This design was run with modified .lib files in place of the original ASAP7 PDK's. Gate delays, capacitances and power were changed (see the excerpt below), so these are not the results of the original ASAP7. The PDK's .lef, .gds and wire RC files are unchanged.

**config.mk**
```make
export PLATFORM = asap7
export DESIGN_NAME = aes_byte_sequencer
export DESIGN_NICKNAME = d
export VERILOG_FILES = /design/src/rtl/aes_byte_sequencer.sv
export SDC_FILE = /design/constraint.sdc
export NUM_CORES = 1
export LEC_CHECK = 0
export ABC_AREA = 1
export BC_NLDM_LIB_FILES = /design/modified/asap7sc7p5t_AO_RVT_FF_nldm_211120.lib /design/modified/asap7sc7p5t_INVBUF_RVT_FF_nldm_220122.lib /design/modified/asap7sc7p5t_OA_RVT_FF_nldm_211120.lib /design/modified/asap7sc7p5t_SIMPLE_RVT_FF_nldm_211120.lib /design/modified/asap7sc7p5t_SEQ_RVT_FF_nldm_220123.lib
export BUFFER_PORTS_ARGS = -buffer_cell BUFx3_ASAP7_75t_R
export CORE_MARGIN = 1
export CORE_UTILIZATION = 51
export CORNER = BC
export CTS_CLUSTER_SIZE = 20
export DETAILED_ROUTE_END_ITERATION = 8
export PLACE_DENSITY = 0.82
export RECOVER_POWER = 100
export SYNTH_ARGS = -nofsm -noshare
export SYNTH_HDL_FRONTEND = slang
export SYNTH_SLANG_ARGS = --single-unit
```
**constraint.sdc**
```tcl
# times in ps, capacitances in fF
create_clock -name i_Clk -period 210 [get_ports i_Clk]
set_input_delay 10.5 -clock i_Clk [delete_from_list [all_inputs] [get_ports i_Clk]]
set_output_delay 10.5 -clock i_Clk [all_outputs]
set_load 2 [all_outputs]
```
**src/rtl/aes_byte_sequencer.sv**
```systemverilog
// aes_byte_sequencer
//   Host-side initiator for an AES-128 core with a start/done handshake.
//   It collects a 16-byte key and a 16-byte text block from a valid/ready
//   byte stream. It then pulses start to the core and holds text, key and
//   mode stable while it waits for done. It captures the core result and
//   streams it back out as 16 bytes, MSB byte first.
//
//   Build option: define AES_SEQ_CBC_EN to add CBC chaining and the
//   i_fChainClr port. Without it the block runs in plain ECB.
//
// Parameters
//   TIMEOUT_CYCLES  cycles allowed in WAIT for i_fCoreDone before abort (>=32)
//
// Ports
//   i_Clk, i_Rst        clock; synchronous active-high reset
//   i_Byte/i_fByteValid input byte stream; o_fByteReady high in LOAD
//   i_fKeySel           1: byte goes to key buffer, 0: text buffer
//   i_fDec              mode for the next block, sampled in START
//   o_Byte/o_fByteValid output byte stream (SEND); i_fByteReady from sink
//   o_fCoreStart        one-cycle start pulse to the core
//   o_fCoreDec          latched mode to the core
//   o_CoreText          block to the core, stable START..WAIT
//   o_CoreKey           key to the core, stable outside LOAD
//   i_CoreData          core result, valid with i_fCoreDone
//   i_fCoreDone         one-cycle done flag from the core
//   i_fChainClr         (AES_SEQ_CBC_EN only) clears chain register in LOAD
//   o_fBusy             sequencer not in LOAD
//   o_fTimeout          sticky core-timeout flag, cleared only by reset
module aes_byte_sequencer #(
  parameter int unsigned TIMEOUT_CYCLES = 64
) (
  input  logic         i_Clk,
  input  logic         i_Rst,
  input  logic [7:0]   i_Byte,
  input  logic         i_fByteValid,
  input  logic         i_fKeySel,
  input  logic         i_fDec,
  output logic         o_fByteReady,
  output logic [7:0]   o_Byte,
  output logic         o_fByteValid,
  input  logic         i_fByteReady,
  output logic         o_fCoreStart,
  output logic         o_fCoreDec,
  output logic [127:0] o_CoreText,
  output logic [127:0] o_CoreKey,
  input  logic [127:0] i_CoreData,
  input  logic         i_fCoreDone,
`ifdef AES_SEQ_CBC_EN
  input  logic         i_fChainClr,
`endif
  output logic         o_fBusy,
  output logic         o_fTimeout
);

  localparam int unsigned WAIT_W = $clog2(TIMEOUT_CYCLES);
  localparam logic [WAIT_W-1:0] WAIT_LAST = WAIT_W'(TIMEOUT_CYCLES - 1);

  typedef enum logic [1:0] {
    ST_LOAD,
    ST_START,
    ST_WAIT,
    ST_SEND
  } state_t;

  state_t state, state_nxt;

  logic [127:0] key_buf;
  logic [127:0] text_buf;
  logic [127:0] out_buf;
  logic [3:0]   key_cnt;
  logic [3:0]   text_cnt;
  logic [3:0]   send_cnt;
  logic [WAIT_W-1:0] wait_cnt;
  logic         dec_q;
  logic         timeout_q;

  logic         key_acc;
  logic         text_acc;
  logic         send_acc;
  logic         wait_last;
  logic [127:0] core_text;
  logic [127:0] result;

`ifdef AES_SEQ_CBC_EN
  logic [127:0] chain;
  logic         mode_dec;

  // In START the mode register is not yet loaded, so the live i_fDec selects
  // the chained text; from WAIT onward the latched mode keeps it stable.
  assign mode_dec  = (state == ST_START) ? i_fDec : dec_q;
  assign core_text = mode_dec ? text_buf : (text_buf ^ chain);
  assign result    = dec_q ? (i_CoreData ^ chain) : i_CoreData;
`else
  assign core_text = text_buf;
  assign result    = i_CoreData;
`endif

  assign key_acc   = (state == ST_LOAD) && i_fByteValid && i_fKeySel;
  assign text_acc  = (state == ST_LOAD) && i_fByteValid && !i_fKeySel;
  assign send_acc  = (state == ST_SEND) && i_fByteReady;
  assign wait_last = (wait_cnt == WAIT_LAST);

  always_ff @(posedge i_Clk) begin
    if (i_Rst) state <= ST_LOAD;
    else       state <= state_nxt;
  end

  always_comb begin
    state_nxt = state;
    case (state)
      ST_LOAD:  if (text_acc && (text_cnt == 4'd15)) state_nxt = ST_START;
      ST_START: state_nxt = ST_WAIT;
      // Done takes priority over the timeout limit on the same cycle.
      ST_WAIT: begin
        if (i_fCoreDone)    state_nxt = ST_SEND;
        else if (wait_last) state_nxt = ST_LOAD;
      end
      ST_SEND:  if (send_acc && (send_cnt == 4'd15)) state_nxt = ST_LOAD;
      default:  state_nxt = ST_LOAD;
    endcase
  end

  always_ff @(posedge i_Clk) begin
    if (i_Rst) begin
      key_buf   <= '0;
      text_buf  <= '0;
      out_buf   <= '0;
      key_cnt   <= '0;
      text_cnt  <= '0;
      send_cnt  <= '0;
      wait_cnt  <= '0;
      dec_q     <= 1'b0;
      timeout_q <= 1'b0;
`ifdef AES_SEQ_CBC_EN
      chain     <= '0;
`endif
    end else begin
      // ~cnt*8 places byte 0 at [127:120] and byte 15 at [7:0].
      if (key_acc) begin
        key_buf[{~key_cnt, 3'b000} +: 8] <= i_Byte;
        key_cnt <= key_cnt + 4'd1;
      end
      if (text_acc) begin
        text_buf[{~text_cnt, 3'b000} +: 8] <= i_Byte;
        text_cnt <= text_cnt + 4'd1;
      end
      if (state == ST_START) begin
        dec_q    <= i_fDec;
        wait_cnt <= '0;
      end
      if (state == ST_WAIT) begin
        wait_cnt <= wait_cnt + WAIT_W'(1);
        if (i_fCoreDone) begin
          out_buf <= result;
`ifdef AES_SEQ_CBC_EN
          chain   <= dec_q ? text_buf : i_CoreData;
`endif
        end else if (wait_last) begin
          timeout_q <= 1'b1;
        end
      end
      if (send_acc) begin
        out_buf  <= {out_buf[119:0], 8'h00};
        send_cnt <= send_cnt + 4'd1;
      end
`ifdef AES_SEQ_CBC_EN
      if ((state == ST_LOAD) && i_fChainClr) chain <= '0;
`endif
    end
  end

  assign o_fByteReady = (state == ST_LOAD);
  assign o_fByteValid = (state == ST_SEND);
  assign o_fCoreStart = (state == ST_START);
  assign o_fBusy      = (state != ST_LOAD);
  assign o_Byte       = out_buf[127:120];
  assign o_fCoreDec   = dec_q;
  assign o_CoreText   = core_text;
  assign o_CoreKey    = key_buf;
  assign o_fTimeout   = timeout_q;

endmodule

```
**asap7_excerpts/config.mk**
```make
# Excerpt of asap7/config.mk
# The design's config.mk overrides what is set with ?=.
export DONT_USE_CELLS          = *x1p*_ASAP7* *xp*_ASAP7*
export DONT_USE_CELLS          += SDF* ICG*
export PLACE_DENSITY ?= 0.60
export MIN_ROUTING_LAYER       ?= M2
export MIN_CLK_ROUTING_LAYER   ?= M4
export MAX_ROUTING_LAYER       ?= M7
```
**asap7_excerpts/tech.lef**
```lef
# Excerpt of asap7/lef/asap7_tech_1x_201209.lef
LAYER M2
  TYPE ROUTING ;
  DIRECTION HORIZONTAL ;
  WIDTH 0.018 ;
  PITCH 0.045 0.036 ;
END M2
LAYER M3
  TYPE ROUTING ;
  DIRECTION VERTICAL ;
  PITCH 0.036 ;
  WIDTH 0.018 ;
END M3
LAYER M4
  TYPE ROUTING ;
  DIRECTION HORIZONTAL ;
  PITCH 0.048 ;
  WIDTH 0.024 ;
END M4
LAYER M5
  TYPE ROUTING ;
  DIRECTION VERTICAL ;
  PITCH 0.048 ;
  WIDTH 0.024 ;
END M5
LAYER M6
  TYPE ROUTING ;
  DIRECTION HORIZONTAL ;
  PITCH 0.064 ;
  WIDTH 0.032 ;
END M6
LAYER M7
  TYPE ROUTING ;
  DIRECTION VERTICAL ;
  PITCH 0.064 ;
  WIDTH 0.032 ;
  TYPE ROUTING ;
  DIRECTION VERTICAL ;
END M7
# Excerpt of asap7/lef/asap7sc7p5t_28_R_1x_220121a.lef
SITE asap7sc7p5t
  CLASS CORE ;
  SIZE 0.054 BY 0.270 ;
END asap7sc7p5t
```
**asap7_excerpts/setRC.tcl**
```tcl
# Excerpt of asap7/setRC.tcl
# kohm/um and fF/um, for estimates until the routed wires are extracted.
set_layer_rc -layer M2 -resistance 4.62311E-02 -capacitance 1.84542E-01
set_layer_rc -layer M3 -resistance 3.63251E-02 -capacitance 1.53955E-01
set_layer_rc -layer M4 -resistance 2.03083E-02 -capacitance 1.89434E-01
set_layer_rc -layer M5 -resistance 1.93005E-02 -capacitance 1.71593E-01
set_layer_rc -layer M6 -resistance 1.18619E-02 -capacitance 1.76146E-01
set_layer_rc -layer M7 -resistance 1.25311E-02 -capacitance 1.47030E-01
set_wire_rc -signal -resistance 3.23151E-02 -capacitance 1.73323E-01
set_wire_rc -clock -resistance 5.13971E-02 -capacitance 1.44549E-01
```
**asap7_excerpts/modified/cells.lib**
```liberty
/* Modified .lib (not the original ASAP7 values) */
/* Excerpt of the modified library that the flow read. Cells: for some kinds of gate, the type with
   the most instances after synthesis (run 1). Some cells of the worst setup path after synthesis
   (run 1) are included. Delay tables are given for some arcs of that path, cut to the rows and
   columns near its slews and loads. Further tables are examples, with their first few index points
   only. Units and nominal conditions, the same in each file, are given once. Other cells,
   attributes and tables are omitted. */
/* /design/modified/asap7sc7p5t_AO_RVT_FF_nldm_211120.lib (modified) */
library (asap7sc7p5t_AO_RVT_FF_nldm_211120) {
  delay_model : table_lookup;
  capacitive_load_unit (1,ff);
  leakage_power_unit : "1pW";
  time_unit : "1ps";
  voltage_unit : "1V";
  nom_voltage : 0.77;
  lu_table_template (delay_template_7x7_x1) {
    variable_1 : input_net_transition;
    variable_2 : total_output_net_capacitance;
  }
  power_lut_template (power_template_7x7_x1) {
    variable_1 : input_transition_time;
    variable_2 : total_output_net_capacitance;
  }
  cell (AOI21x1_ASAP7_75t_R) {
    area : 0.11664;
    leakage_power () {
      value : 75.945;
    }
    pin (Y) {
      direction : output;
      function : "(!A1 * !B) + (!A2 * !B)";
      timing () {
        related_pin : "A2";
        timing_sense : negative_unate;
        timing_type : combinational;
        cell_rise (delay_template_7x7_x1) {
          index_1 ("5, 10, 20");
          index_2 ("0.36, 0.72, 1.44");
          values ( \
            "7.28094, 8.33355, 10.3817", \
            "8.54211, 9.65301, 11.7291", \
            "10.3344, 11.643, 14.0416" \
          );
        }
      }
      internal_power () {
        related_pin : "B";
        when : "(!A1 * !A2)";
        rise_power (power_template_7x7_x1) {
          index_1 ("5, 10");
          index_2 ("0.36, 0.72, 1.44");
          values ( \
            "0.347536, 0.352653, 0.357971", \
            "0.341687, 0.344526, 0.349534" \
          );
        }
      }
    }
    pin (A1) {
      direction : input;
      capacitance : 1.06622;
    }
    pin (A2) {
      direction : input;
      capacitance : 0.937202;
    }
    pin (B) {
      direction : input;
      capacitance : 1.06779;
    }
  }
}
/* /design/modified/asap7sc7p5t_INVBUF_RVT_FF_nldm_220122.lib (modified) */
library (asap7sc7p5t_INVBUF_RVT_FF_nldm_211120) {
  lu_table_template (delay_template_7x7_x1) {
    variable_1 : input_net_transition;
    variable_2 : total_output_net_capacitance;
  }
  power_lut_template (power_template_7x7_x1) {
    variable_1 : input_transition_time;
    variable_2 : total_output_net_capacitance;
  }
  cell (BUFx2_ASAP7_75t_R) {
    area : 0.0729;
    leakage_power () {
      value : 98.2858;
    }
    pin (Y) {
      direction : output;
      function : "A";
    }
    pin (A) {
      direction : input;
      capacitance : 0.657828;
    }
  }
  cell (BUFx6f_ASAP7_75t_R) {
    area : 0.1458;
    pin (Y) {
      direction : output;
      function : "A";
      timing () {
        related_pin : "A";
        timing_sense : positive_unate;
        timing_type : combinational;
        cell_rise (delay_template_7x7_x1) {
          index_1 ("40, 80, 160");
          index_2 ("11.52, 23.04");
          values ( \
            "32.2212, 39.6518", \
            "38.6721, 46.1143", \
            "46.7204, 54.2901" \
          );
        }
      }
    }
    pin (A) {
      direction : input;
      capacitance : 1.5198;
    }
  }
  cell (INVx1_ASAP7_75t_R) {
    area : 0.04374;
    leakage_power () {
      value : 21.5267;
    }
    pin (Y) {
      direction : output;
      function : "!A";
      internal_power () {
        related_pin : "A";
        rise_power (power_template_7x7_x1) {
          index_1 ("5, 10, 20");
          index_2 ("0.72, 1.44");
          values ( \
            "0.17797, 0.183293", \
            "0.171355, 0.174558", \
            "0.173665, 0.174917" \
          );
        }
      }
    }
    pin (A) {
      direction : input;
      capacitance : 0.55381;
    }
  }
  cell (INVx2_ASAP7_75t_R) {
    area : 0.05832;
    pin (Y) {
      direction : output;
      function : "!A";
      timing () {
        related_pin : "A";
        timing_sense : negative_unate;
        timing_type : combinational;
        cell_rise (delay_template_7x7_x1) {
          index_1 ("20, 40");
          index_2 ("5.76, 11.52");
          values ( \
            "11.8792, 17.6017", \
            "15.8701, 22.7575" \
          );
        }
      }
    }
    pin (A) {
      direction : input;
      capacitance : 1.06956;
    }
  }
}
/* /design/modified/asap7sc7p5t_OA_RVT_FF_nldm_211120.lib (modified) */
library (asap7sc7p5t_OA_RVT_FF_nldm_211120) {
  lu_table_template (delay_template_7x7_x1) {
    variable_1 : input_net_transition;
    variable_2 : total_output_net_capacitance;
  }
  cell (OAI21x1_ASAP7_75t_R) {
    area : 0.11664;
    leakage_power () {
      value : 127.289;
    }
    pin (Y) {
      direction : output;
      function : "(!A1 * !A2) + (!B)";
      timing () {
        related_pin : "A2";
        timing_sense : negative_unate;
        timing_type : combinational;
        cell_fall (delay_template_7x7_x1) {
          index_1 ("20, 40");
          index_2 ("0.72, 1.44");
          values ( \
            "9.36943, 11.3727", \
            "11.3886, 13.8632" \
          );
        }
      }
    }
    pin (A1) {
      direction : input;
      capacitance : 1.4127;
    }
    pin (A2) {
      direction : input;
      capacitance : 1.22997;
    }
    pin (B) {
      direction : input;
      capacitance : 1.57193;
    }
  }
}
/* /design/modified/asap7sc7p5t_SIMPLE_RVT_FF_nldm_211120.lib (modified) */
library (asap7sc7p5t_SIMPLE_RVT_FF_nldm_250407) {
  lu_table_template (delay_template_7x7) {
    variable_1 : input_net_transition;
    variable_2 : total_output_net_capacitance;
  }
  cell (AND3x1_ASAP7_75t_R) {
    area : 0.08748;
    cell_leakage_power : 72.2202;
    leakage_power () {
      value : 72.2202;
    }
    pin (Y) {
      direction : output;
      function : "(A * B * C)";
      timing () {
        related_pin : "C";
        timing_sense : positive_unate;
        timing_type : combinational;
        cell_rise (delay_template_7x7) {
          index_1 ("10, 20, 40");
          index_2 ("0.72, 1.44");
          values ( \
            "15.8456, 18.1598", \
            "16.9123, 19.2343", \
            "18.4494, 20.8363" \
          );
        }
      }
    }
    pin (A) {
      direction : input;
      capacitance : 0.516124;
    }
    pin (B) {
      direction : input;
      capacitance : 0.483833;
    }
    pin (C) {
      direction : input;
      capacitance : 0.509879;
    }
  }
  cell (NAND2x1_ASAP7_75t_R) {
    area : 0.08748;
    cell_leakage_power : 51.8462;
    leakage_power () {
      value : 51.8462;
    }
    pin (Y) {
      direction : output;
      function : "(!A) + (!B)";
    }
    pin (A) {
      direction : input;
      capacitance : 0.884764;
    }
    pin (B) {
      direction : input;
      capacitance : 0.886051;
    }
  }
  cell (NAND2x2_ASAP7_75t_R) {
    area : 0.1458;
    pin (Y) {
      direction : output;
      function : "(!A) + (!B)";
      timing () {
        related_pin : "B";
        timing_sense : negative_unate;
        timing_type : combinational;
        cell_rise (delay_template_7x7) {
          index_1 ("10, 20, 40");
          index_2 ("2.88, 5.76, 11.52");
          values ( \
            "14.3599, 20.0936, 31.2281", \
            "18.5397, 24.9077, 36.0789", \
            "24.4573, 32.8161, 45.9094" \
          );
        }
      }
    }
    pin (A) {
      direction : input;
      capacitance : 1.72125;
    }
    pin (B) {
      direction : input;
      capacitance : 1.82184;
    }
  }
  cell (NOR2x1_ASAP7_75t_R) {
    area : 0.08748;
    cell_leakage_power : 48.6253;
    leakage_power () {
      value : 48.6253;
    }
    pin (Y) {
      direction : output;
      function : "(!A * !B)";
      timing () {
        related_pin : "A";
        timing_sense : negative_unate;
        timing_type : combinational;
        cell_rise (delay_template_7x7) {
          index_1 ("5, 10, 20");
          index_2 ("0.72, 1.44");
          values ( \
            "9.12969, 11.6715", \
            "10.7696, 13.3926", \
            "12.8823, 16.0096" \
          );
        }
      }
    }
    pin (A) {
      direction : input;
      capacitance : 1.06765;
    }
    pin (B) {
      direction : input;
      capacitance : 1.08211;
    }
  }
  cell (OR5x1_ASAP7_75t_R) {
    area : 0.11664;
    cell_leakage_power : 65.947;
    leakage_power () {
      value : 65.947;
    }
    pin (Y) {
      direction : output;
      function : "(A) + (B) + (C) + (D) + (E)";
      timing () {
        related_pin : "A";
        timing_sense : positive_unate;
        timing_type : combinational;
        cell_rise (delay_template_7x7) {
          index_1 ("5, 10");
          index_2 ("0.72, 1.44, 2.88");
          values ( \
            "11.9424, 14.0762, 17.9482", \
            "13.4557, 15.5892, 19.4705" \
          );
        }
      }
    }
    pin (A) {
      direction : input;
      capacitance : 0.612727;
    }
    pin (B) {
      direction : input;
      capacitance : 0.564276;
    }
    pin (C) {
      direction : input;
      capacitance : 0.562112;
    }
    pin (D) {
      direction : input;
      capacitance : 0.56255;
    }
    pin (E) {
      direction : input;
      capacitance : 0.606581;
    }
  }
  cell (XOR2x2_ASAP7_75t_R) {
    area : 0.16038;
    cell_leakage_power : 140.371;
    leakage_power () {
      value : 140.371;
    }
    pin (Y) {
      direction : output;
      function : "(A * !B) + (!A * B)";
      timing () {
        related_pin : "A";
        timing_sense : non_unate;
        timing_type : combinational;
        cell_fall (delay_template_7x7) {
          index_1 ("20, 40, 80");
          index_2 ("2.88, 5.76, 11.52, 23.04");
          values ( \
            "22.1276, 25.7251, 31.9847, 43.6329", \
            "26.7764, 30.4328, 36.7151, 48.4021", \
            "33.3531, 37.1191, 43.5371, 55.3016" \
          );
        }
      }
    }
    pin (A) {
      direction : input;
      capacitance : 1.0257;
    }
    pin (B) {
      direction : input;
      capacitance : 1.11419;
    }
  }
}
/* /design/modified/asap7sc7p5t_SEQ_RVT_FF_nldm_220123.lib (modified) */
library (asap7sc7p5t_SEQ_RVT_FF_nldm_220123) {
  lu_table_template (delay_template_7x7) {
    variable_1 : input_net_transition;
    variable_2 : total_output_net_capacitance;
  }
  power_lut_template (passive_power_template_7x1) {
    variable_1 : input_transition_time;
  }
  cell (DFFHQNx1_ASAP7_75t_R) {
    area : 0.2916;
    leakage_power () {
      value : 150.698;
    }
    pin (QN) {
      direction : output;
      function : "IQN";
      timing () {
        related_pin : "CLK";
        timing_sense : non_unate;
        timing_type : rising_edge;
        cell_fall (delay_template_7x7) {
          index_1 ("5, 10, 20");
          index_2 ("2.88, 5.76, 11.52");
          values ( \
            "45.3064, 54.9638, 71.0714", \
            "46.9736, 56.6299, 72.7214", \
            "49.9273, 59.5868, 75.7114" \
          );
        }
      }
    }
    pin (CLK) {
      direction : input;
      capacitance : 0.422828;
      internal_power () {
        when : "(!D * !QN)";
        fall_power (passive_power_template_7x1) {
          index_1 ("5, 10");
          values ( \
            "1.29199, 1.28156" \
          );
        }
      }
    }
    pin (D) {
      direction : input;
      capacitance : 0.503293;
    }
    ff (IQN,IQNN) {
      clocked_on : "CLK";
      next_state : "!D";
    }
  }
}
```
(results with the modified .lib)
## Cells and area after synthesis (run 1), for the excerpt's cell types

Cells by type:

| cell | count | total area (µm²) |
|---|---|---|
| INVx1 | 537 | 23.488 |
| DFFHQNx1 | 406 | 118.390 |
| AOI21x1 | 297 | 34.642 |
| NAND2x1 | 169 | 14.784 |
| BUFx2 | 167 | 12.174 |
| OAI21x1 | 121 | 14.113 |
| AND3x1 | 116 | 10.148 |
| NOR2x1 | 30 | 2.624 |
| OR5x1 | 7 | 0.816 |
| XOR2x2 | 3 | 0.481 |
| BUFx6f | 3 | 0.437 |
| INVx2 | 3 | 0.175 |
| NAND2x2 | 2 | 0.292 |
| types not in the excerpt (14) | 514 | 59.559 |
| all cells | 2,375 | 292.125 |

## Cell delays on the worst setup path before layout (run 1)

Ideal clock, no wire load.

| start of the path | value |
|---|---|
| path type | register to register |
| launch clock arrival | 0.0 ps |

Arc by arc:

| cell | arc | transitions | input transition (ps) | output load (fF) | cell delay (ps) | arrival at the output (ps) |
|---|---|---|---|---|---|---|
| DFFHQNx1 | CLK to QN | rise to fall | 0.0 | 3.23 | 44.8 | 44.8 |
| INVx2 | A to Y | fall to rise | 28.8 | 6.36 | 14.3 | 59.1 |
| AND3x1 | C to Y | rise to rise | 18.6 | 0.79 | 17.0 | 76.1 |
| BUFx3 | A to Y | rise to rise | 8.6 | 6.98 | 25.2 | 101.2 |
| XOR2x2 | A to Y | rise to fall | 23.4 | 7.10 | 28.0 | 129.2 |
| NAND2x2 | B to Y | fall to rise | 19.0 | 10.70 | 34.0 | 163.2 |
| BUFx6f | A to Y | rise to rise | 54.7 | 12.28 | 35.1 | 198.3 |
| OAI21x1 | A2 to Y | rise to fall | 23.0 | 0.94 | 10.3 | 208.6 |
| AOI21x1 | A2 to Y | fall to rise | 15.5 | 0.50 | 10.0 | 218.6 |

| at the end point | value |
|---|---|
| data arrival time | 218.6 ps |
| required time | 195.5 ps |
| path slack | -23.1 ps |

(results with the modified .lib)
==> results of run 1 <==
-- cell families (layout without fill, tap and decap cells) --
family,count (synthesis),after routing,synth area share (%)
and+or+nand+nor,523,523,16.3
DFF,406,406,40.5
xor gates and xnor gates,3,3,0.165
AOI/OAI and AO/OA,709,709,29.9
buffers and inverters,734,1826,13.2
-- metrics by stage --
step                      cells  hold slack [ps]  power [mW]  utilization [%]
after floorplan            2375             14.6        7.34                -
after global placement     2899             30.6        7.78             58.8
after detailed placement   2899             30.9        7.79             58.8
after CTS                  3528            -41.1        10.8             68.2
after global routing       3643             1.36        11.3             69.9
final                      3643             3.81        11.2             69.9
-- metal layers --
layer  track usage [%]  share of wire (%)  vias to the layer above
M7                   0               0.12                        -
M6                   0              0.057                        6
M5                4.65                6.2                       18
M4                5.22                 14                      658
M3                36.0                 51                     2899
M2                33.2                 28                    14253
M1                   -                  -                     9777
-- flip-flops by register name, summed over array words and instances, names as in the netlist --
signal / count
key_cnt: 4
send_cnt: 4
o_fCoreDec: 1
state: 2
o_fTimeout: 1
o_CoreText: 128
text_cnt: 4
o_CoreKey: 128
out_buf: 128
wait_cnt: 6
-- worst min-delay path by stage --
stage              startpoint  depth (start not counted)                     endpoint  slack (ps)
2_1_floorplan  i_CoreData[26]                          2     out_buf[26]$_SDFFE_PP0P_          15
3_3_place_gp   i_CoreData[21]                          3     out_buf[21]$_SDFFE_PP0P_          31
3_5_place_dp   i_CoreData[65]                          3     out_buf[65]$_SDFFE_PP0P_          31
4_1_cts        i_CoreData[87]                          5     out_buf[87]$_SDFFE_PP0P_         -41
5_1_grt           i_fCoreDone                          8      o_fTimeout$_SDFFE_PP0P_           1
6_report                i_Rst                          5  o_CoreText[32]$_SDFFE_PP0P_           4
-- cells in the final DEF, fill, tap and decap left out, types with 2 or more instances in the layout --
| cell | instances |
|---|---|
| OR5x1 | 7 |
| DFFHQNx2 | 2 |
| NOR2x2 | 2 |
| XOR2x2 | 3 |
| BUFx12f | 19 |
| BUFx3 | 221 |
| AND3x1 | 101 |
| AND4x2 | 2 |
| BUFx4f | 6 |
| BUFx2 | 944 |
| NAND2x1 | 153 |
| AO21x1 | 64 |
| AOI211x1 | 66 |
| NAND2x2 | 18 |
| AOI22x1 | 111 |
| AND4x1 | 64 |
| AND2x2 | 112 |
| AND3x2 | 10 |
| AOI21x1 | 297 |
| BUFx6f | 67 |
| BUFx8 | 3 |
| OA21x2 | 49 |
| NOR2x1 | 29 |
| AND2x4 | 2 |
| AND3x4 | 5 |
| INVx1 | 526 |
| DFFHQNx1 | 404 |
| BUFx16f | 22 |
| OAI21x1 | 121 |
| INVx2 | 13 |
| AND5x1 | 16 |
-- cell type report --
| cell class | count | area [um2] | share of cell area (%) |
|---|---|---|---|
| sequential | 406 | 118 | 29.9 |
| clock inverter | 2 | 0.423 | 0.107 |
| inverter | 540 | 23.9 | 6.02 |
| tap | 176 | 5.13 | 1.29 |
| clock buffer | 25 | 7.58 | 1.91 |
| multi-input combinational | 1235 | 137 | 34.6 |
| timing repair buffer | 1259 | 104 | 26.2 |
-- critical path, stage by stage (launching register included) --
cell and delay [ps]:
DFFHQNx1 53, INVx2 9, BUFx3 20, AND3x4 19, NOR2x2 14, BUFx6f 27
BUFx6f 26, BUFx12f 20, NAND2x1 15, AOI21x1 14
-- power by group --
group	total [mW]	switching (mW)	leakage [nW]	internal, mW
clock network	2.70	0.956	8.76	1.75
logic	2.78	1.19	204	1.59
registers	5.74	0.0764	67.0	5.67
-- repair_timing --
action | in CTS | in global routing
cloned | 4 | 13
resized for setup | 51 | 100
hold endpoints to repair | 406 | 33
endpoints found under the setup margin | 96 | 291
setup buffers | 9 | 14
hold buffers | 589 | 88
pin swaps | 2 | 8
==> impl_results.md, run 1 <==
- Outcome: finished with violations
- Failing checks: negative setup slack
- Cell taking the most area after synthesis: DFFHQNx1
- Synth cell types: 27
- Final hold viol count: 0
- Io pins: 413
- DP Wirelength: around 5.5 mm
- PwrDens: between 20000 and 30000 mW/mm2
- Slew Viols, Final: 0
- Setup WS pre-CTS: -7.38 ps
- Vias: 27611
- Die W: around 26 um
- Max rail drop VDD: between 10000 and 15000 uV
- Pin count of the biggest net entering global routing: between 50 and 60
- Post-synthesis sequential area ratio: 40.5%
- Overflow after GRT: 0
- Gr usage total: 16.4%
- Register bit total from synthesis: just over 400
- Setup ws final: -30.6 ps
- Drt first pass iters: 6
- Yosys warnings: 1
- Core area: 567 um2
- Fin crit share: 115%
- DR WL/cell: 2.90 um
- Clock sinks: 406
- Most instantiated cells after synthesis: 537 x INVx1, 406 x DFFHQNx1, 297 x AOI21x1
- Antenna-violating nets left: 0
- Starting Density: 51.5%
- Reg2reg start: state[1]$_SDFFE_PP0P_
- Worst Setup Start Kind: flop
- DRC Markers: 0
- Critical Path Fanout Max: 7
- DRT M2 WL: 2.97 mm
- Vias in the first global route: 24408
- RePlAce Congestion: 0.610
- Ys flop type: DFFHQNx1
- Nets: 3609
- Rows: 88
- Syn avg cell area: between 0.1 and 0.15 um2
- Syn Inst Count: 2375
- Proportion of layout cells with a drive suffix above 1: 43.5%
- Clk root buf: BUFx8
- Mapped Area: 292 um2
- Critical Path Start: state[1]$_SDFFE_PP0P_
- Worst-Margin Slew: ~230 ps
- Main area contributors after synthesis: DFFHQNx1 41%, AOI21x1 12%, INVx1 8.0%, AOI22x1 5.5%, NAND2x1 5.1%
- # diodes: 0
- Syn-to-layout area delta: 35.8%
- Post-synthesis async set-or-reset flop share: 0%
- Clk buf depth: 3
- Mapped Nets: 2518
- Skew-Pair Late Insertion Delay: 106 ps
- Full die area: 673 um2
- Routed wl M4: ~1.5 mm
- Chip height: roughly 26 um
- Most common cell in the netlist: INVx1
- Final instance area: roughly 400 um2
- Crit path required time: around 300 ps
- Min-Delay Path Class: primary input to flop
- Placed instance area: between 300 and 400 um2
- Pleak: 279 nW
- Share of the synthesized area in the top cell type: 40.5%
- WP data arrival: 328 ps
- CTS Buf Count: 24
- Reg-to-Reg End: out_buf[64]$_SDFFE_PP0P_
- Max_slew headroom: 28.8%
- Reg clk slew, reported paths: 20 ps
- Setup slack, reg-to-reg: -31 ps
- DR vias/cell: about 7.6
- Setup TNS: -3706 ps
- # port buffers: ~400
- CP Class: flop to flop
- H-tree levels: 1
- Unrepaired setup endpoints after global routing: yes
- Crit path capture type: flop
- First-pass GRT wire length: approximately 14 mm
- Max Fclk: just over 4 GHz
- Critical path endpoint: out_buf[64]$_SDFFE_PP0P_
- Filler cells: 2384
- Total of max-cap violations: 0
- Final critical-path required period: about 240 ps
- Wire length on M3: ~5.4 mm
- Routed WL: 10.6 mm
- Setup Viol. Count Final: 271
- R2r worst-path depth: 9
- Worst Skew: 11.0 ps
- CTS tree: done
- Initial DRC count: between 500 and 600
(Power assumes the default switching activity.)
==> inputs of run 2 (changes only) <==
REMOVE_ABC_BUFFERS = 1   (was default)
(results with the modified .lib)
==> run 2 against run 1 <==
Against the previous run:
- the flow still finishes with violations (negative setup slack)
- critical path depth unchanged
- clock skew up 3.3 ps
- setup slack got worse by 11 ps
- maximum frequency decreased by 4.4%
- sequential power about the same
- hold slack lost 1.5 ps
- critical path type unchanged
- largest cell class unchanged
- core utilization is 4.2 points higher
- total power up 2.6%
- via count rose by 0.43%
- sequential cell count is the same
==> impl_results.md, run 2 (synthesized netlist as in run 1, its figures left out) <==
- Power, Total: ~12 mW
- Total of max-cap violations: 0
- DP Wirelength: 5.20 mm
- RePlAce Congestion: 0.597
- Fin crit share: 120%
- Skew-Pair Late Insertion Delay: 110 ps
- Crit path required time: 296 ps
- DR WL/cell: between 2 and 3 um
- CTS tree: done
- Internal power: slightly above 9 mW
- Die W: 25.9 um
- Core area: around 570 um2
- Worst Setup Start Kind: flop
- Leading cell type in the layout, fill and taps excluded: BUFx2
- Nets: around 3700
- Placed Cells: 2907
- Register share of total power: 49.8%
- Syn-to-layout area delta: 43.9%
- Setup Viol. Count Final: 259
- Max Fclk: just under 4 GHz
- WP data arrival: 338 ps
- Clock share of power: 23.3%
- Reg2reg start: state[0]$_SDFFE_PP0P_
- Failing checks: negative setup slack
- Sw Share: 19.9%
- Max_slew headroom: 59.8%
- Vias: 27730
- Full die area: approximately 670 um2
- Reg clk slew, reported paths: 16 ps
- Final hold viol count: 0
- DR vias/cell: 7.45
- Clk buf depth: 3
- Fin cells: 3720
- Clock sinks: 406
- # port buffers: 412
- Reg-to-Reg End: out_buf[115]$_SDFFE_PP0P_
- Finished Core Util: 74.1%
- Comb pwr share: 26.9%
- Chip height: 25.9 um
- Initial DRC count: 520
- R2r worst-path depth: 9
- Gr usage total: 16.3%
- Pleak: around 320 nW
- Crit path capture type: flop
- Unrepaired setup endpoints after global routing: yes
- Most frequent cells in the layout: 681 x BUFx2, 522 x INVx1, 517 x BUFx3
- Setup ws final: -41.6 ps
- Overflow after GRT: 0
- Critical Path Fanout Max: 6
- Pin count of the biggest net entering global routing: 34
- NetSw: roughly 2.3 mW
- Min-Delay Path Class: primary input to flop
- Hold path cells: 7
- Clk root buf: BUFx8
- Worst-Margin Slew: 129 ps
- Drt first pass iters: 4
- Setup slack, reg-to-reg: -42 ps
- First-pass GRT wire length: 13.9 mm
- Io pins: 413
- WHS Endpoint: o_CoreKey[53]$_SDFFE_PP0P_
- Filler cells: between 2000 and 2500
- Starting Density: 51.5%
- Final instance area: 420 um2
- Max rail drop VDD: 11000 uV
- Hold wc startpoint: i_Byte[5]
- CP Class: flop to flop
- H-tree levels: 1
- Outcome: finished with violations
- Multi-input gate area: 145 um2
- Worst Skew: 14.3 ps
- Routed WL: 10.3 mm
- Sequential cell area: 118 um2
- CTS Buf Count: 24
- DRC Markers: 0
- PwrDens: 27400 mW/mm2
- Antenna-violating nets left: 0
- Proportion of layout cells with a drive suffix above 1: 47.7%
- Rows: 88
- Slew Viols, Final: 0
- Vias in the first global route: roughly 25000
- Placed instance area: 334 um2
- # diodes: 0
- Final critical-path required period: roughly 250 ps
run 2: changes by cell type in the layout (fill, tap and decap cells not counted), moves of 6 or more:
cell	change
AND2x4	+6
NAND2x1	-99
AND3x4	+12
BUFx12f	+22
BUFx6f	+13
BUFx2	-263
NAND2x2	+99
BUFx3	+296
run 2: worst max path at each step:
stage | slack [ps] | from | to
2_1_floorplan | -693 | state[0]$_SDFFE_PP0P_ | out_buf[100]$_SDFFE_PP0P_
3_3_place_gp | -13 | state[0]$_SDFFE_PP0P_ | out_buf[110]$_SDFFE_PP0P_
3_5_place_dp | -15 | state[0]$_SDFFE_PP0P_ | out_buf[118]$_SDFFE_PP0P_
4_1_cts | -38 | state[0]$_SDFFE_PP0P_ | o_fByteValid
5_1_grt | -44 | state[0]$_SDFFE_PP0P_ | out_buf[115]$_SDFFE_PP0P_
6_report | -42 | state[0]$_SDFFE_PP0P_ | out_buf[115]$_SDFFE_PP0P_
run 2: critical path: stages (launching register included):
cell and delay [ps]:
DFFHQNx1 45, BUFx3 25, INVx2 6, BUFx3 17
AND3x4 23, BUFx6f 23, NOR2x2 27, BUFx6f 31
NAND2x1 15, AOI21x1 14
run 2: stage by stage:
step	hold slack [ps]	TNS (ps)	setup WS [ps]
detailed placement	31.0	-922	-15.3
CTS	-43.2	-5618	-37.7
floorplan	4.65	-100287	-693
finish	2.30	-4863	-41.6
global route	-0.543	-6207	-44.4
global placement	30.5	-571	-13.4
run 2: routing by layer:
| metal | vias to the layer above | routed length, um | share of wire (%) | GRT usage (%) |
|---|---|---|---|---|
| M4 | 509 | 1500 | 15 | 6.39 |
| M2 | 14531 | 3000 | 29 | 32.6 |
| M1 | 9939 | - | - | - |
| M6 | 14 | 7 | 0.068 | 0.102 |
| M3 | 2716 | 5220 | 51 | 34.9 |
| M7 | - | 45 | 0.44 | 0.591 |
| M5 | 21 | 516 | 5.0 | 4.62 |
run 2: final cells by class:
type                            count  share of cell area [%]
Timing Repair Buffer             1329                    28.4
Tap cell                          176                    1.22
Clock buffer                       25                    1.80
Timing Repair inverter              1                  0.0208
Multi-Input combinational cell   1241                    34.6
Inverter                          540                    5.74
Sequential cell                   406                    28.2
Clock inverter                      2                   0.108
run 2: power groups by stage:
stage / sequential, mW / clock (mW) / combinational [mW]
final: 5.74 / 2.68 / 3.09
after global routing: 5.74 / 2.76 / 3.14
after CTS: 5.73 / 2.68 / 2.71
after detailed placement: 5.92 / 0 / 1.89
after global placement: 5.92 / 0 / 1.88
after floorplan: 5.94 / 0 / 1.25
run 2: repair_timing:
action                                  in CTS  in global routing
gates cloned                                27                 23
setup buffers                               31                 36
hold buffers                               600                 79
endpoints found under the setup margin     217                392
endpoints found under the hold margin      402                 32
pin swaps                                   43                157
gates resized for setup                    196                188
==> inputs of run 3 (changes only) <==
SETUP_SLACK_MARGIN = 5.0   (was default)
(results with the modified .lib)
==> run 3 against run 2 <==
Against the previous run:
- the flow still finishes with violations (negative setup slack)
- largest cell class unchanged
- non-clock buffer count decreased by 10
- combinational power about the same
- clock-buffer cell count unchanged
- clock skew decreased by 0.79 ps
- critical path depth unchanged
==> impl_results.md, run 3 (synthesized netlist as in run 1, its figures left out) <==
- Critical Path Max Stage Delay: 45 ps
- Pin count of the biggest net entering global routing: just over 40
- Crit path capture type: flop
- CTS Buf Count: 24
- Most frequent cells in the layout: 677 x BUFx2, 520 x INVx1, 503 x BUFx3
- Max Fclk: between 3 and 4 GHz
- Internal power: just over 9 mW
- Proportion of layout cells with a drive suffix above 1: 48.2%
- Worst-Margin Slew: approximately 130 ps
- Leading cell type in the layout, fill and taps excluded: BUFx2
- Unrepaired setup endpoints after global routing: yes
- Reg clk slew, reported paths: around 17 ps
- Die W: between 20 and 30 um
- H-tree levels: 1
- Io pins: 413
- Setup ws final: -42.5 ps
- Setup Viol. Count Final: 266
- Nets: about 3700
- Routed WL: 10.2 mm
- Vias: ~28000
- Hold wc startpoint: i_Byte[5]
- Reg2reg start: state[0]$_SDFFE_PP0P_
- Register share of total power: 49.8%
- WP data arrival: 337 ps
- Sw Share: around a fifth
- CP Class: flop to flop
- Worst Skew: 13.5 ps
- DP Wirelength: 5.20 mm
- Failing checks: negative setup slack
- CTS tree: done
- Finished Core Util: between 70 and 80%
- DRC Markers: 0
- # port buffers: roughly 400
- Starting Density: 51.5%
- Final instance area: about 420 um2
- CP max stage cell: DFFHQNx1
- Worst Setup Start Kind: flop
- Clock share of power: 23.4%
- Critical Path Start: state[0]$_SDFFE_PP0P_
- Final critical-path required period: 252 ps
- Slew Viols, Final: 0
- Comb pwr share: between 20% and 30%
- Syn-to-layout area delta: 44.2%
- Gr usage total: 16.6%
- Overflow after GRT: 0
- Pleak: 318 nW
- Max_slew headroom: between 50% and 60%
- Chip height: approximately 26 um
- Setup TNS: -3941 ps
- Crit path max-delay family: buffers and inverters
- Final hold viol count: 0
- DR WL/cell: 2.75 um
- Rows: 88
- RePlAce Congestion: 0.597
- NetSw: 2.30 mW
- Crit path required time: 295 ps
- Fin crit share: 120%
- Skew-Pair Late Insertion Delay: ~110 ps
- Critical Path Fanout Max: 7
- Min-Delay Path Class: primary input to flop
- First-pass GRT wire length: between 10 and 15 mm
- Crit-path cells: BUFx3 > INVx2 > BUFx3 > AND3x4 > NOR2x2 > BUFx6f > BUFx12f > NAND2x1 > AOI21x1
- Drt first pass iters: 4
- Placed instance area: approximately 330 um2
- Outcome: finished with violations
- Vias in the first global route: 24899
- Setup WS pre-CTS: -15.3 ps
- Clk root buf: BUFx8
- Worst path most repeated cell: BUFx3
- Hold_ws: 1.87 ps
- Antenna-violating nets left: 0
- PwrDens: around 27000 mW/mm2
- Setup slack, reg-to-reg: -42 ps
- # diodes: 0
- WP buf/inv: 5
- Total of max-cap violations: 0
- Core area: 567 um2
- DR vias/cell: 7.43
- Full die area: 673 um2
- Initial DRC count: between 500 and 600
- Clk buf depth: 3
- Max rail drop VDD: 10600 uV
- Clock sinks: 406
[run 3: changes by cell type in the layout (fill, tap and decap cells not counted), moves of 3 or more]
cell | before | now
NAND2x2 | 117 | 129
BUFx6f | 80 | 86
BUFx3 | 517 | 503
BUFx2 | 681 | 677
AND3x4 | 17 | 20
NAND2x1 | 54 | 42
BUFx4f | 2 | 7
AND2x4 | 8 | 15
NOR2x1 | 29 | 23
NOR2x2 | 4 | 10
AND3x1 | 96 | 92
AND2x2 | 108 | 101
[run 3: path summary, 6_finish.rpt]
| kind | endpoint | cells past startpoint |
|---|---|---|
| setup / recovery | out_buf[93]$_SDFFE_PP0P_ | 9 |
| setup reg to reg | out_buf[93]$_SDFFE_PP0P_ | 9 |
| hold reg to reg | o_CoreKey[120]$_SDFFE_PP0P_ | 1 |
| hold / removal | o_CoreKey[53]$_SDFFE_PP0P_ | 7 |
[run 3: final cells by class]
cell class / count / area (um2)
Clock buffer: 25 / 7.58
Clock inverter: 2 / 0.452
Fill cell: 2120 / 146
Inverter: 540 / 24.2
Multi-Input combinational cell: 1241 / 147
Sequential cell: 406 / 118
Tap cell: 176 / 5.13
Timing Repair Buffer: 1319 / 118
[run 3: layer usage]
layer  GRT usage, %  wire length (um)
M2             33.8              2970
M3             36.1              5200
M4             6.26              1520
M5             4.31               466
M6          0.00930                 9
M7           0.0999                20
[run 3: metrics by stage]
stage,power [mW],std cells
6_report,11.5,3709
2_1_floorplan,7.19,2181
5_1_grt,11.6,3709
4_1_cts,11.2,3612
3_3_place_gp,7.80,2907
3_5_place_dp,7.82,2907
[run 3: timing repair]
item	CTS	global route
setup buffers	46	21
gates resized for setup	263	170
hold buffers	603	74
hold endpoints to repair	402	31
gates cloned	30	16
setup endpoints to repair	316	398
pin swaps	94	155
[run 3: power groups by stage]
stage / clock network [mW] / registers [mW] / logic, mW
3_5_place_dp: 0 / 5.92 / 1.89
2_1_floorplan: 0 / 5.94 / 1.25
3_3_place_gp: 0 / 5.92 / 1.88
5_1_grt: 2.76 / 5.74 / 3.13
6_report: 2.69 / 5.74 / 3.08
4_1_cts: 2.68 / 5.73 / 2.80
[run 3: tightest hold or removal path: cells and delay by family]
family,cells,cell delay (ps)
buffers and inverters,5,88
and+or+nand+nor,1,16
AOI/OAI and AO/OA,1,6
